## config.mk

```make
export PLATFORM = asap7
export DESIGN_NAME = cg_phase_sequencer
export DESIGN_NICKNAME = d
export VERILOG_FILES = /design/src/rtl/cg_ctrl_pkg.sv /design/src/rtl/cg_addr_counter.sv /design/src/rtl/cg_phase_sequencer.sv
export SDC_FILE = /design/constraint.sdc
export NUM_CORES = 1
export LEC_CHECK = 0
export BUFFER_PORTS_ARGS = -buffer_cell BUFx2_ASAP7_75t_R
export CAP_MARGIN = 20
export CORE_UTILIZATION = 50
export CORNER = BC
export CTS_CLUSTER_DIAMETER = 30
export DETAILED_ROUTE_END_ITERATION = 10
export HOLD_SLACK_MARGIN = 15.0
export PLACE_DENSITY_LB_ADDON = 0.05
export RECOVER_POWER = 25
export SLEW_MARGIN = 20
export SYNTH_ARGS = -nofsm -noshare
export SYNTH_HDL_FRONTEND = slang
export SYNTH_HIERARCHICAL = 1
export SYNTH_MINIMUM_KEEP_SIZE = 0
export SYNTH_SLANG_ARGS = --single-unit
```

## constraint.sdc

```tcl
# times in ps, capacitances in fF
create_clock -name clk -period 420 [get_ports clk]
set_input_delay 105 -clock clk [delete_from_list [all_inputs] [get_ports clk]]
set_output_delay 105 -clock clk [all_outputs]
set_load 5 [all_outputs]
```

## src/rtl/cg_ctrl_pkg.sv

```systemverilog
// rtl/cg_ctrl_pkg.sv - shared state encoding, channel indices and per-phase access masks for the CG sequencer
package cg_ctrl_pkg;

  typedef enum logic [2:0] {
    ST_IDLE   = 3'd0,
    ST_MXV    = 3'd1,
    ST_DOT    = 3'd2,
    ST_UPD_XR = 3'd3,
    ST_UPD_P  = 3'd4,
    ST_HALT   = 3'd5
  } cg_state_e;

  localparam int CH_X       = 0;
  localparam int CH_R       = 1;
  localparam int CH_P       = 2;
  localparam int CH_AP      = 3;
  localparam int NUM_VEC_CH = 4;

  // Channel masks are {AP,P,R,X}, bit index == channel index.
  localparam logic [NUM_VEC_CH-1:0] RD_MASK_MXV    = 4'b0100;
  localparam logic [NUM_VEC_CH-1:0] RD_MASK_DOT    = 4'b1110;
  localparam logic [NUM_VEC_CH-1:0] RD_MASK_UPD_XR = 4'b1111;
  localparam logic [NUM_VEC_CH-1:0] RD_MASK_UPD_P  = 4'b0110;

  localparam logic [NUM_VEC_CH-1:0] WR_MASK_MXV    = 4'b1000;
  localparam logic [NUM_VEC_CH-1:0] WR_MASK_UPD_XR = 4'b0011;
  localparam logic [NUM_VEC_CH-1:0] WR_MASK_UPD_P  = 4'b0100;

  function automatic logic [NUM_VEC_CH-1:0] rd_mask(input cg_state_e st);
    case (st)
      ST_MXV:    return RD_MASK_MXV;
      ST_DOT:    return RD_MASK_DOT;
      ST_UPD_XR: return RD_MASK_UPD_XR;
      ST_UPD_P:  return RD_MASK_UPD_P;
      default:   return '0;
    endcase
  endfunction

  function automatic logic [NUM_VEC_CH-1:0] wr_mask(input cg_state_e st);
    case (st)
      ST_MXV:    return WR_MASK_MXV;
      ST_UPD_XR: return WR_MASK_UPD_XR;
      ST_UPD_P:  return WR_MASK_UPD_P;
      default:   return '0;
    endcase
  endfunction

endpackage

```

## src/rtl/cg_addr_counter.sv

```systemverilog
// rtl/cg_addr_counter.sv - clearable saturating address counter with limit-reached flag
module cg_addr_counter #(
  parameter int ADDR_WIDTH = 20
) (
  input  logic                  clk,
  input  logic                  reset,
  input  logic                  clear,
  input  logic                  inc,
  input  logic [ADDR_WIDTH-1:0] limit,
  output logic [ADDR_WIDTH-1:0] addr,
  output logic                  done
);

  logic [ADDR_WIDTH-1:0] cnt_q, cnt_d;

  assign addr = cnt_q;
  assign done = (cnt_q >= limit);

  // Clear wins over increment; the count never runs past the limit.
  always_comb begin
    cnt_d = cnt_q;
    if (clear) begin
      cnt_d = '0;
    end else if (inc && !done) begin
      cnt_d = cnt_q + ADDR_WIDTH'(1);
    end
  end

  // Count register.
  always_ff @(posedge clk or posedge reset) begin
    if (reset) begin
      cnt_q <= '0;
    end else begin
      cnt_q <= cnt_d;
    end
  end

endmodule

```

## src/rtl/cg_phase_sequencer.sv

```systemverilog
// rtl/cg_phase_sequencer.sv - CG iteration phase FSM and memory address generator (option: CG_CYCLE_COUNT_EN)
module cg_phase_sequencer
  import cg_ctrl_pkg::*;
#(
  parameter int NO_OF_UNITS    = 8,
  parameter int ADDR_WIDTH     = 20,
  parameter int NUM_CLUSTERS   = 40,
  parameter int EQ_PER_CLUSTER = 19,
  parameter int MAX_ITER       = 20,
  parameter int ITER_WIDTH     = 11
) (
  input  logic                             clk,
  input  logic                             reset,
  input  logic                             start,
  input  logic                             stall,
  input  logic                             scalar_done,
  input  logic                             converged,
  input  logic [NUM_VEC_CH-1:0]            wr_strobe,
  output logic                             a_rd_en,
  output logic [ADDR_WIDTH-1:0]            a_rd_addr,
  output logic [NUM_VEC_CH-1:0]            vec_rd_en,
  output logic [NUM_VEC_CH*ADDR_WIDTH-1:0] vec_rd_addr,
  output logic [NUM_VEC_CH-1:0]            vec_wr_en,
  output logic [NUM_VEC_CH*ADDR_WIDTH-1:0] vec_wr_addr,
  output logic [2:0]                       phase,
  output logic [ITER_WIDTH-1:0]            iteration,
  output logic                             busy,
  output logic                             halt,
  output logic                             seq_err
`ifdef CG_CYCLE_COUNT_EN
  ,
  output logic [31:0]                      cycle_count
`endif
);

  localparam int VEC_WORDS = (EQ_PER_CLUSTER + NO_OF_UNITS - 1) / NO_OF_UNITS;
  localparam logic [ADDR_WIDTH-1:0] VEC_LIM  = ADDR_WIDTH'(VEC_WORDS);
  localparam logic [ADDR_WIDTH-1:0] VEC_LAST = ADDR_WIDTH'(VEC_WORDS - 1);
  localparam logic [ADDR_WIDTH-1:0] A_LIM    = ADDR_WIDTH'(NUM_CLUSTERS);
  localparam logic [ITER_WIDTH-1:0] ITER_MAX = ITER_WIDTH'(MAX_ITER);

  cg_state_e             state_q, state_d;
  logic [ITER_WIDTH-1:0] iter_q, iter_d;
  logic                  halt_q, halt_d;
  logic                  conv_q, conv_d;
  logic                  scal_seen_q, scal_seen_d;
  logic                  seq_err_q, seq_err_d;
  logic                  phase_entry;
  logic                  start_accept;
  logic                  scal_now;
  logic                  vec_reads_done;

  logic [NUM_VEC_CH-1:0] rd_mask_w, wr_mask_w;
  logic [NUM_VEC_CH-1:0] vr_issue, vr_done;
  logic [NUM_VEC_CH-1:0] wr_ok, wr_bad, wr_done, wr_done_eff;
  logic [NUM_VEC_CH-1:0][ADDR_WIDTH-1:0] vr_cnt, wr_cnt;
  logic                  a_issue, a_done;
  logic [ADDR_WIDTH-1:0] a_cnt;

  logic                                  a_rd_en_q;
  logic [ADDR_WIDTH-1:0]                 a_rd_addr_q;
  logic [NUM_VEC_CH-1:0]                 vec_rd_en_q;
  logic [NUM_VEC_CH-1:0][ADDR_WIDTH-1:0] vec_rd_addr_q;

  // ---------------------------------------------------------------- counters
  cg_addr_counter #(.ADDR_WIDTH(ADDR_WIDTH)) u_a_rd (
    .clk   (clk),
    .reset (reset),
    .clear (phase_entry),
    .inc   (a_issue),
    .limit (A_LIM),
    .addr  (a_cnt),
    .done  (a_done)
  );

  for (genvar c = 0; c < NUM_VEC_CH; c++) begin : g_ch
    cg_addr_counter #(.ADDR_WIDTH(ADDR_WIDTH)) u_rd (
      .clk   (clk),
      .reset (reset),
      .clear (phase_entry),
      .inc   (vr_issue[c]),
      .limit (VEC_LIM),
      .addr  (vr_cnt[c]),
      .done  (vr_done[c])
    );

    cg_addr_counter #(.ADDR_WIDTH(ADDR_WIDTH)) u_wr (
      .clk   (clk),
      .reset (reset),
      .clear (phase_entry),
      .inc   (wr_ok[c]),
      .limit (VEC_LIM),
      .addr  (wr_cnt[c]),
      .done  (wr_done[c])
    );
  end

  // Read issue and write legality for the current phase; a final strobe counts toward exit in its own cycle.
  always_comb begin
    rd_mask_w      = rd_mask(state_q);
    wr_mask_w      = wr_mask(state_q);
    vr_issue       = rd_mask_w & ~vr_done & {NUM_VEC_CH{~stall}};
    a_issue        = (state_q == ST_MXV) && !a_done && !stall;
    wr_ok          = wr_strobe & wr_mask_w & ~wr_done;
    wr_bad         = wr_strobe & ~(wr_mask_w & ~wr_done);
    vec_reads_done = &(vr_done | ~rd_mask_w);
    wr_done_eff    = '0;
    for (int c = 0; c < NUM_VEC_CH; c++) begin
      wr_done_eff[c] = wr_done[c] || (wr_ok[c] && (wr_cnt[c] == VEC_LAST));
    end
  end

  // ---------------------------------------------------------------- FSM
  // Next phase, iteration bookkeeping and convergence sampling.
  always_comb begin
    state_d      = state_q;
    iter_d       = iter_q;
    halt_d       = halt_q;
    conv_d       = conv_q;
    start_accept = 1'b0;
    scal_now     = scal_seen_q || scalar_done;
    case (state_q)
      ST_IDLE, ST_HALT: begin
        if (start) begin
          start_accept = 1'b1;
          state_d      = ST_MXV;
          iter_d       = '0;
          halt_d       = 1'b0;
          conv_d       = 1'b0;
        end
      end
      ST_MXV: begin
        if (a_done && wr_done_eff[CH_AP]) state_d = ST_DOT;
      end
      ST_DOT: begin
        if (vec_reads_done && scal_now) state_d = ST_UPD_XR;
      end
      ST_UPD_XR: begin
        if (scalar_done) conv_d = converged;
        if (wr_done_eff[CH_X] && wr_done_eff[CH_R] && scal_now) state_d = ST_UPD_P;
      end
      ST_UPD_P: begin
        if (wr_done_eff[CH_P]) begin
          iter_d = iter_q + ITER_WIDTH'(1);
          if (conv_q || (iter_d == ITER_MAX)) begin
            state_d = ST_HALT;
            halt_d  = 1'b1;
          end else begin
            state_d = ST_MXV;
          end
        end
      end
      default: state_d = ST_IDLE;
    endcase
  end

  // Phase-entry strobe, scalar-ready latch and sticky write-protocol error.
  always_comb begin
    phase_entry = (state_d != state_q);
    scal_seen_d = scal_seen_q;
    if (phase_entry) begin
      scal_seen_d = 1'b0;
    end else if (scalar_done && (state_q == ST_DOT || state_q == ST_UPD_XR)) begin
      scal_seen_d = 1'b1;
    end
    seq_err_d = seq_err_q | (|wr_bad);
  end

  // Control state registers.
  always_ff @(posedge clk or posedge reset) begin
    if (reset) begin
      state_q     <= ST_IDLE;
      iter_q      <= '0;
      halt_q      <= 1'b0;
      conv_q      <= 1'b0;
      scal_seen_q <= 1'b0;
      seq_err_q   <= 1'b0;
    end else begin
      state_q     <= state_d;
      iter_q      <= iter_d;
      halt_q      <= halt_d;
      conv_q      <= conv_d;
      scal_seen_q <= scal_seen_d;
      seq_err_q   <= seq_err_d;
    end
  end

  // Read outputs: enable and the address it qualifies leave the block in the same cycle.
  always_ff @(posedge clk or posedge reset) begin
    if (reset) begin
      a_rd_en_q     <= 1'b0;
      a_rd_addr_q   <= '0;
      vec_rd_en_q   <= '0;
      vec_rd_addr_q <= '0;
    end else begin
      a_rd_en_q     <= a_issue;
      a_rd_addr_q   <= a_cnt;
      vec_rd_en_q   <= vr_issue;
      vec_rd_addr_q <= vr_cnt;
    end
  end

`ifdef CG_CYCLE_COUNT_EN
  logic [31:0] cyc_q;

  // Busy-cycle counter, restarted by every accepted start and frozen outside busy phases.
  always_ff @(posedge clk or posedge reset) begin
    if (reset) begin
      cyc_q <= '0;
    end else if (start_accept) begin
      cyc_q <= '0;
    end else if (busy) begin
      cyc_q <= cyc_q + 32'd1;
    end
  end

  assign cycle_count = cyc_q;
`endif

  assign a_rd_en     = a_rd_en_q;
  assign a_rd_addr   = a_rd_addr_q;
  assign vec_rd_en   = vec_rd_en_q;
  assign vec_rd_addr = vec_rd_addr_q;
  assign vec_wr_en   = wr_ok;
  assign vec_wr_addr = wr_cnt;
  assign phase       = state_q;
  assign iteration   = iter_q;
  assign busy        = (state_q != ST_IDLE) && (state_q != ST_HALT);
  assign halt        = halt_q;
  assign seq_err     = seq_err_q;

endmodule

```

==> results of run 1 <==
==> cells by family after synthesis <==
logic type | count (synthesis) | synth area share
fa+ha+maj | 27 | 0.0128
buf+inv | 446 | 0.0884
flops | 303 | 0.416
xor+xnor | 101 | 0.0601
simple gates | 744 | 0.267
compound gates | 395 | 0.155
other cells | 11 | 0.00174
==> worst max-delay path by stage <==
stage / startpoint / endpoint / slack [ps] / cells after the start
after floorplan: g_ch[2].u_wr/addr[18] / g_ch[0].u_rd/addr[9] / 9 / 16
after global placement: g_ch[1].u_wr/addr[14] / g_ch[2].u_wr/addr[10] / 6 / 15
after detailed placement: g_ch[1].u_wr/addr[14] / g_ch[2].u_wr/addr[13] / -5 / 15
after CTS: g_ch[1].u_wr/addr[14] / g_ch[2].u_wr/addr[13] / -1 / 16
after global routing: g_ch[1].u_wr/addr[19] / vec_wr_en[1] / -11 / 9
final: g_ch[1].u_wr/addr[19] / vec_wr_en[1] / -0.4 / 9
==> layout by cell type (no fill, tap or decap), types with 46 or more instances in the layout <==
cell type and instances:
TIELOx1 376, AND3x1 123, AO21x1 190, TIEHIx1 332, DFFASRHQNx1 303, BUFx2 231, AND4x1 48, XNOR2x2 74
INVx1 367, OR4x1 56, AND2x2 108, BUFx3 84, NOR2x1 78, OA21x2 46, OR3x1 59, NAND2x1 78
==> flip-flops by register name (all words and copies together), names as in the netlist <==
name and cells:
conv_q 1, g_ch.u_rd/addr 80, scal_seen_q 1, iteration 11, phase 3, vec_rd_en 4
vec_rd_addr 80, seq_err 1, g_ch.u_wr/addr 80, u_a_rd/addr 20, halt 1, a_rd_en 1
a_rd_addr 20
==> through the flow <==
step | utilization | TNS (ps) | setup WS (ps) | power, W | instances
floorplan | - | 0 | 8.85 | 0.00151 | 2724
global placement | 0.602 | 0 | 5.65 | 0.00162 | 3131
CTS | 0.619 | -3.72 | -1.19 | 0.00249 | 3179
finish | 0.623 | -0.361 | -0.361 | 0.00250 | 3195
detailed placement | 0.602 | -23.3 | -4.51 | 0.00163 | 3131
global route | 0.623 | -70.3 | -11.1 | 0.00258 | 3195
==> layer usage <==
layer  up-vias  global-route usage
M1        8108                   -
M2       11500               0.258
M3        1129               0.231
M4         150              0.0248
M5           2              0.0205
M6           0                   0
M7           -                   0
==> where the power goes <==
group          switching [W]  internal, W
Sequential         0.0000631     0.000736
Clock               0.000389     0.000461
Combinational       0.000527     0.000324
Total               0.000979      0.00152
==> cell type report <==
type,instances,area (µm²),share of cell area
timing repair buffer,325,26.3,0.0774
clock inverter,4,0.335,0.000989
tap,172,5.02,0.0148
sequential,303,115,0.339
clock buffer,28,6.94,0.0205
multi-input combinational,1268,137,0.405
tie,708,31.0,0.0913
inverter,387,17.4,0.0513
==> timing repair <==
action	4_1_cts	5_1_grt
setup buffers	15	16
gates cloned	1	0
endpoints found under the setup margin	54	113
pin swaps	2	27
gates resized for setup	8	31
==> run metrics, run 1 <==
final hold vios 0; #FFs+latches synth 303; port bufs 215; layout net count 3021; Via density 6.54; Mapped Area 276 µm²; Total Routing Usage GR 0.109; Worst Hold Class reg -> reg; HP Start iteration[4]; die area 650 µm²; core area 544 µm²; Area contributors post-synth DFFASRHQNx1, AO21x1, INVx1, XNOR2x2, AND3x1; max-slew violations 0; Setup Skew 7.58 ps; hpwl dp 4.66 mm; Worst-path clk slew 13 ps; worst path bufs/invs 3; worst r2r path cells 17; max incr delay on CP 51 ps; crit-path leading delay family simple AND/OR/NAND/NOR gates; Ant. Diodes 0; failing checks negative setup slack; routed len/inst 1.87 µm; Routed Antenna Nets 0; min cycle time layout 420 ps; Critical Path AT 315 ps; Mapped Avg Cell Area 0.136 µm²; drt pass-1 iters 6; first-iteration detailed-routing DRC count 456; remaining global-route overflow 0; clk sinks 303; area grow syn2layout 22.8%; vias in the first global route 19400; fraction of layout cells with a size suffix above 1 0.264; Slew headroom 0.236; worst hold slack 42.8 ps; DR WL M4 620 µm; CP Class reg -> out; P_leak 186 nW; Final Cell Area 339 µm²; FILL cells 3057; Worst-Skew Late Latency 69 ps; P per Cell Area 7370 nW/µm²; critical path startpoint category flop; highest routed layer M6; htree depth 1; worst path required time 315 ps; asr flop ratio synth 1.00; initial core utilization 0.508; reg-to-reg setup timing slack 5 ps; Die H 25.5 µm; VDD IR-drop max 0.00398 V; total of max-cap violations 0; most used flip-flop cell after synthesis DFFASRHQNx1; Via Count 20900; DRC Markers 0; WHS Endpoint iteration[4]; dpl cell area 328 µm²; Reg-to-Reg End g_ch[2].u_rd/addr[19]; library cells used by synthesis 44; critical path fanouts, max 4; Synth Warn # 41; crit end category primary output; Die Width 25.5 µm; DRT Wirelength 5.98 mm; CTS Buf Count 18; CTS max path bufs 3; cell taking the most area after synthesis DFFASRHQNx1; reg2reg start g_ch[1].u_wr/addr[19]; Final setup violation count 1; setup ws final -0.361 ps; count leader, synth INVx1; crit-path cells XNOR2x2, OR3x1, OR5x1, OR3x1, AND3x4, INVx4, OR5x1, INVx2, BUFx6f; M3 WL post-DR 2.98 mm; Mapped Cells 2027; Worst Hold Depth 1; Synth top cells by count INVx1, DFFASRHQNx1, AO21x1, AND3x1, AND2x2; fmax 2.38 GHz; Hold-fix buffers, CTS 0; Clock Tree Root BUFx8; CTS tree built; wl on M2 2.22 mm; largest net degree at the start of global routing 46; Tcrit/Tclk final 1.00; post-synthesis sequential area ratio 0.416; Least-Margin Pin Slew 244 ps; CP max-delay cell DFFASRHQNx1; area share of the largest cell type after synthesis 0.416; # rows 86; setup repair after global routing missed its margin true; global-route wire length before repair 9.41 mm; placer congestion estimate 0.570; IO Count 216; outcome complete, but fails checks
Note: power is estimated with default switching activity, not from simulation.
==> run 2: changes to the inputs <==
clock period = 365 ps   (was 420 ps; I/O delays follow)
==> run 2 against run 1 <==
The flow still finishes with violations (negative setup slack). Register-to-register slack got worse by 44 ps. Sequential share of layout area fell by 2.0 points. First-iteration DRC count fell by 2.0%. Core utilization rose by 3.9 points. Sequential power rose by 13%. Critical endpoint unchanged. Largest cell class unchanged. Highest routed layer unchanged.
==> run metrics, run 2 (synthesized netlist as in run 1, its figures left out) <==
Tcrit/Tclk final 1.11; port bufs 215 (unchanged); setup ws final -41.6 ps (-41.3 ps); clk sinks 303 (unchanged); final hold vios 0 (unchanged); CTS tree built; Final setup violation count 184 (+183); CTS Buf Count 18 (unchanged); combinational share of power 0.412 (+0.072); setup repair after global routing missed its margin true; dpl cell area 341 µm² (+4.0%); Worst Hold Class in -> reg; switching part of the total 0.393 (+0.00105); worst path required time 274 ps (-41 ps); drt pass-1 iters 4 (-2); Final Cell Area 360 µm² (+6.2%); Placement Setup Slack -37.2 ps (-32.7 ps); placer congestion estimate 0.585 (+2.6%); P_leak 214 nW (+15%); VDD IR-drop max 0.00398 V (about the same); critical path fanouts, max 2 (-2); worst r2r path cells 18 (+1); Tot Pwr 0.00320 W (+28%); Hold-fix buffers, CTS 0 (unchanged); fraction of layout cells with a size suffix above 1 0.309 (+0.0446); hpwl dp 4.88 mm (+4.8%); die area 650 µm² (unchanged); Worst-Skew Late Latency 72 ps (+3 ps); initial core utilization 0.508 (unchanged); total of max-cap violations 0 (unchanged); layout net count 3168 (+4.9%); Clock Tree Root BUFx8; P per Cell Area 8890 nW/µm² (+21%); worst hold slack 36.8 ps (-5.95 ps); Slew headroom 0.168 (-0.0685); htree depth 1 (unchanged); Critical Path AT 315 ps (about the same); CP Class reg -> out; Setup Skew 8.67 ps (+1.09 ps); first-iteration detailed-routing DRC count 447 (-2.0%); setup TNS -4605 ps (-4604 ps); Worst-path clk slew 15 ps (+2 ps); vias in the first global route 20400 (+5.2%); critical path startpoint category flop; largest net degree at the start of global routing 40 (-13%); worst setup path endpoint vec_wr_en[1]; Via Count 21700 (+3.8%); IO Count 216 (unchanged); min cycle time layout 407 ps; Total Routing Usage GR 0.117 (+0.00750); crit end category primary output; internal power 0.00194 W (+28%); Reg-to-Reg End g_ch[2].u_wr/addr[19]; Least-Margin Pin Slew 266 ps (+21.9 ps); clock share of power 0.307 (-0.033); switching power 0.00126 W (+28%); failing checks negative setup slack; commonest non-fill, non-tap cell in the layout TIELOx1; outcome complete, but fails checks; remaining global-route overflow 0 (unchanged); # rows 86 (unchanged); fmax 2.46 GHz; area grow syn2layout 30.4%; most frequent cells in the layout TIELOx1, INVx1, TIEHIx1; Ant. Diodes 0 (unchanged); share of power burned in registers 0.281 (-0.039); global-route wire length before repair 9.95 mm (+5.7%); CTS max path bufs 3 (unchanged); reg-to-reg setup timing slack -39 ps (-44 ps); DRC Markers 0 (unchanged); Die Width 25.5 µm (unchanged); DRT Wirelength 6.32 mm (+5.6%); max-slew violations 0 (unchanged); core area 544 µm² (unchanged); Via density 6.49 (-0.74%); Die H 25.5 µm (unchanged); routed len/inst 1.89 µm (+1.0%); Routed Antenna Nets 0 (unchanged); FILL cells 3076 (+0.62%); reg2reg start u_a_rd/addr[14]; crit path launch g_ch[1].u_wr/addr[18]
## run 2: metal layers
layer	track usage	up-vias	wire [µm]	share of wire
M4	0.0222	161	620	0.098
M6	0	0	6	0.00095
M3	0.253	1171	3270	0.52
M2	0.271	12000	2250	0.36
M7	0	-	0	0
M1	-	8392	-	-
M5	0.0210	4	166	0.026
## run 2: power groups by stage
| stage | combinational, W | clock [W] | sequential [W] |
|---|---|---|---|
| 2_1_floorplan | 0.000874 | 0 | 0.000925 |
| 3_3_place_gp | 0.00104 | 0 | 0.000920 |
| 3_5_place_dp | 0.00105 | 0 | 0.000921 |
| 4_1_cts | 0.00131 | 0.000991 | 0.000903 |
| 5_1_grt | 0.00137 | 0.00103 | 0.000905 |
| 6_report | 0.00132 | 0.000983 | 0.000901 |
## run 2: cell type report
| type | instances | area (µm²) | area share |
|---|---|---|---|
| multi-input combinational | 1267 | 139 | 0.386 |
| sequential | 303 | 115 | 0.319 |
| timing repair buffer | 464 | 43.4 | 0.120 |
| tie | 708 | 31.0 | 0.0860 |
| inverter | 387 | 18.2 | 0.0506 |
| clock buffer | 23 | 6.33 | 0.0176 |
| tap | 172 | 5.02 | 0.0139 |
| clock inverter | 8 | 1.27 | 0.00352 |
| timing repair inverter | 9 | 0.991 | 0.00275 |
## run 2: worst min path at each step
stage / to / start / depth (start not counted)
2_1_floorplan: iteration[4] / iteration[4] / 1
3_3_place_gp: iteration[4] / iteration[4] / 1
3_5_place_dp: vec_rd_addr[45] / g_ch[2].u_rd/addr[5] / 1
4_1_cts: seq_err / wr_strobe[3] / 2
5_1_grt: seq_err / wr_strobe[3] / 2
6_report: seq_err / wr_strobe[3] / 2
## run 2: metrics by stage
step / utilization / std cells
after CTS: 0.662 / 3337
after detailed placement: 0.627 / 3258
after floorplan: - / 2724
final: 0.662 / 3341
after global placement: 0.627 / 3258
after global routing: 0.662 / 3341
## run 2: critical path, stage by stage, from the launching register on
cell         delay [ps]
DFFASRHQNx1          47
XNOR2x2              29
OR3x1                22
OR5x1                33
OR3x1                26
AND3x4               22
INVx2                 6
OR5x1                21
BUFx3                17
INVx3                 6
BUFx6f               14
## run 2: repair_timing
| action | CTS | global route |
|---|---|---|
| resized for setup | 169 | 13 |
| pin swaps | 43 | 27 |
| gates cloned | 15 | 0 |
| setup endpoints to repair | 184 | 184 |
| setup buffers | 34 | 6 |
==> run 3: changes to the inputs <==
ABC_AREA = 1   (was unset)
==> run 3 against run 2 <==
Global-route usage decreased by 1.2 points. Core utilization decreased by 4.0 points. Largest power group unchanged. Clock power increased by 5%. Worst setup slack improved by 9.6 ps. The flow still finishes with violations (negative setup slack). Non-clock buffer count increased by 198. First-iteration DRC count decreased by 28%. Via count increased by 28%.
==> run metrics, run 3 <==
# rows 104 (+21%); Least-Margin Pin Slew 150 ps (-116 ps); DRT Wirelength 8.01 mm (+27%); clk sinks 303 (unchanged); CTS max path bufs 3 (unchanged); Worst-Skew Late Latency 70 ps (-2 ps); commonest non-fill, non-tap cell in the layout INVx1; max-slew violations 0 (unchanged); setup ws final -32.0 ps (+9.63 ps); Ant. Diodes 0 (unchanged); first-iteration detailed-routing DRC count 322 (-28%); htree depth 1 (unchanged); asr flop ratio synth 1.00 (unchanged); CTS tree built; fraction of layout cells with a size suffix above 1 0.284 (-0.0252); Total Routing Usage GR 0.105 (-0.0117); routed len/inst 1.68 µm (-11%); area grow syn2layout 23.2%; IO Count 216 (unchanged); Final setup violation count 148 (-20%); switching power 0.00251 W (+99%); Die Width 30.3 µm (+19%); die area 920 µm² (+42%); port bufs 215 (unchanged); remaining global-route overflow 0 (unchanged); crit end category flop; Worst Hold Class reg -> reg; vias in the first global route 25300 (+24%); critical path fanouts, max 9 (+7); area share of the largest cell type after synthesis 0.286 (-0.130); P per Cell Area 10500 nW/µm² (+18%); Tot Pwr 0.00518 W (+62%); Mapped Area 402 µm² (+45%); critical path startpoint category flop; fin cells 4765 (+43%); layout net count 4502 (+42%); Critical Path AT 449 ps (+133 ps); placer congestion estimate 0.570 (-2.6%); Via Count 27700 (+28%); share of power burned in registers 0.171 (-0.110); P_leak 300 nW (+40%); total of max-cap violations 0 (unchanged); Mapped Avg Cell Area 0.126 µm² (-7.5%); Synth Warn # 41 (unchanged); core area 795 µm² (+46%); #FFs+latches synth 303 (unchanged); most frequent cells in the layout INVx1, NAND2x1, TIELOx1; failing checks negative setup slack; global-route wire length before repair 12.7 mm (+28%); worst path required time 417 ps (+143 ps); Die H 30.3 µm (+19%); Area contributors post-synth DFFASRHQNx1, NAND2x1, NOR2x1, OAI21x1, AOI21x1; worst hold slack 41.4 ps (+4.51 ps); outcome complete, but fails checks; drt pass-1 iters 4 (unchanged); Clock Tree Root BUFx8; Tcrit/Tclk final 1.09 (-0.0264); Mapped Cells 3185 (+57%); VDD IR-drop max 0.00678 V (+70%); largest net degree at the start of global routing 46 (+15%); DRC Markers 0 (unchanged); initial core utilization 0.505 (-0.00226); Slew headroom 0.532 (+0.364); final hold vios 0 (unchanged); hpwl dp 6.54 mm (+34%); Routed Antenna Nets 0 (unchanged); Synth top cells by count INVx1, NAND2x1, NOR2x1, DFFASRHQNx1, OAI21x1; Worst-path clk slew 16 ps (about the same); cell taking the most area after synthesis DFFASRHQNx1; fmax 2.52 GHz (+2.4%); CP Class reg -> reg; Via density 5.81 (-11%); most used flip-flop cell after synthesis DFFASRHQNx1; count leader, synth INVx1; clock share of power 0.199 (-0.108); switching part of the total 0.484 (+0.0909); combinational share of power 0.630 (+0.218); CTS Buf Count 19 (+1); post-synthesis sequential area ratio 0.286 (-0.130); dpl cells 4696 (+44%); setup repair after global routing missed its margin true; min cycle time layout 397 ps (-9.63 ps); library cells used by synthesis 43 (-2.3%); Setup Skew 8.62 ps (-0.0502 ps); internal power 0.00267 W (+38%)
==> run 3: cell types whose count changed in the layout (fill, tap and decap cells not counted), sizes merged, moves of 172 or more <==
cell,previous run,this run
OAI21,23,282
NOR2,89,445
BUF,487,685
INV,402,574
AO21,199,25
NAND2,78,590
==> run 3: critical path, stage by stage, from the launching register on <==
cell	delay, ps
DFFASRHQNx1	53
BUFx3	20
INVx2	6
MAJx2	20
AOI21x1	10
OAI21x1	8
NAND2x1	12
NAND2x2	14
INVx2	10
NAND3x2	14
NOR2x1	10
NAND2x1	10
AOI21x1	13
AOI21x1	17
NOR2x1	15
AOI21x1	12
NAND2x1	13
OR2x6	27
BUFx12f	22
INVx6	9
AND2x2	15
AND2x2	14
NAND2x1	6
NAND2x1	11
==> run 3: path summary, 6_finish.rpt <==
| path | from | endpoint | slack [ps] | cells after the start |
|---|---|---|---|---|
| min | iteration[6] | iteration[6] | 41 | 1 |
| min reg2reg | iteration[6] | iteration[6] | 41 | 1 |
| min in group asynchronous | reset | g_ch[2].u_wr/addr[3] | 81 | 2 |
| max reg2reg | g_ch[1].u_wr/addr[11] | g_ch[3].u_rd/addr[16] | -32 | 23 |
| max in group asynchronous | reset | vec_rd_addr[32] | 185 | 3 |
| max | g_ch[1].u_wr/addr[11] | g_ch[3].u_rd/addr[16] | -32 | 23 |
==> run 3: layer usage <==
metal | vias to the layer above | global-route usage | wire, µm
M7 | - | 0 | 0
M6 | 0 | 0 | 0
M5 | 2 | 0.0122 | 127
M4 | 131 | 0.0202 | 606
M3 | 978 | 0.215 | 3910
M2 | 15100 | 0.265 | 3370
M1 | 11500 | - | -
==> run 3: power groups by stage <==
stage	combinational (W)	sequential [W]	clock [W]
floorplan	0.00236	0.000911	0
global placement	0.00281	0.000907	0
detailed placement	0.00282	0.000908	0
CTS	0.00315	0.000889	0.00104
global route	0.00339	0.000890	0.00108
finish	0.00326	0.000887	0.00103
==> run 3: area by class of cell <==
class                           instances  area (µm²)
Sequential cell                       303         115
Fill cell                            4832         300
Clock inverter                         10        1.84
Inverter                              567        27.1
Clock buffer                           23        6.47
Tap cell                              261        7.61
Multi-Input combinational cell       2158         243
Timing Repair inverter                  1      0.0875
Tie cell                              780        34.1
Timing Repair Buffer                  662        59.2
==> run 3: through the flow <==
step           cell area [µm²]  TNS (ps)   util  setup WS (ps)
4_1_cts                    492     -1920  0.620          -27.4
2_1_floorplan              437     -3501      -          -32.9
6_report                   495     -2590  0.622          -32.0
3_3_place_gp               478     -1231  0.602          -19.3
3_5_place_dp               478     -1614  0.602          -22.4
5_1_grt                    495     -4722  0.622          -44.7
==> run 3: kinds of logic (layout without fill, tap and decap cells) <==
| family | Yosys count | in the layout | synth area share |
|---|---|---|---|
| AOI/OAI and AO/OA | 565 | 565 | 0.164 |
| other | 11 | 780 | 0.00120 |
| and+or+nand+nor | 1337 | 1338 | 0.335 |
| DFF | 303 | 303 | 0.286 |
| xor gates and xnor gates | 237 | 237 | 0.0960 |
| buffers and inverters | 714 | 1263 | 0.112 |
| adders and majority gates | 18 | 18 | 0.00588 |
==> run 3: timing repair <==
action,4_1_cts,5_1_grt
pin swaps,34,28
resized for setup,92,29
endpoints found under the setup margin,160,181
cloned,4,1
setup buffers,20,12
hold buffers,0,0
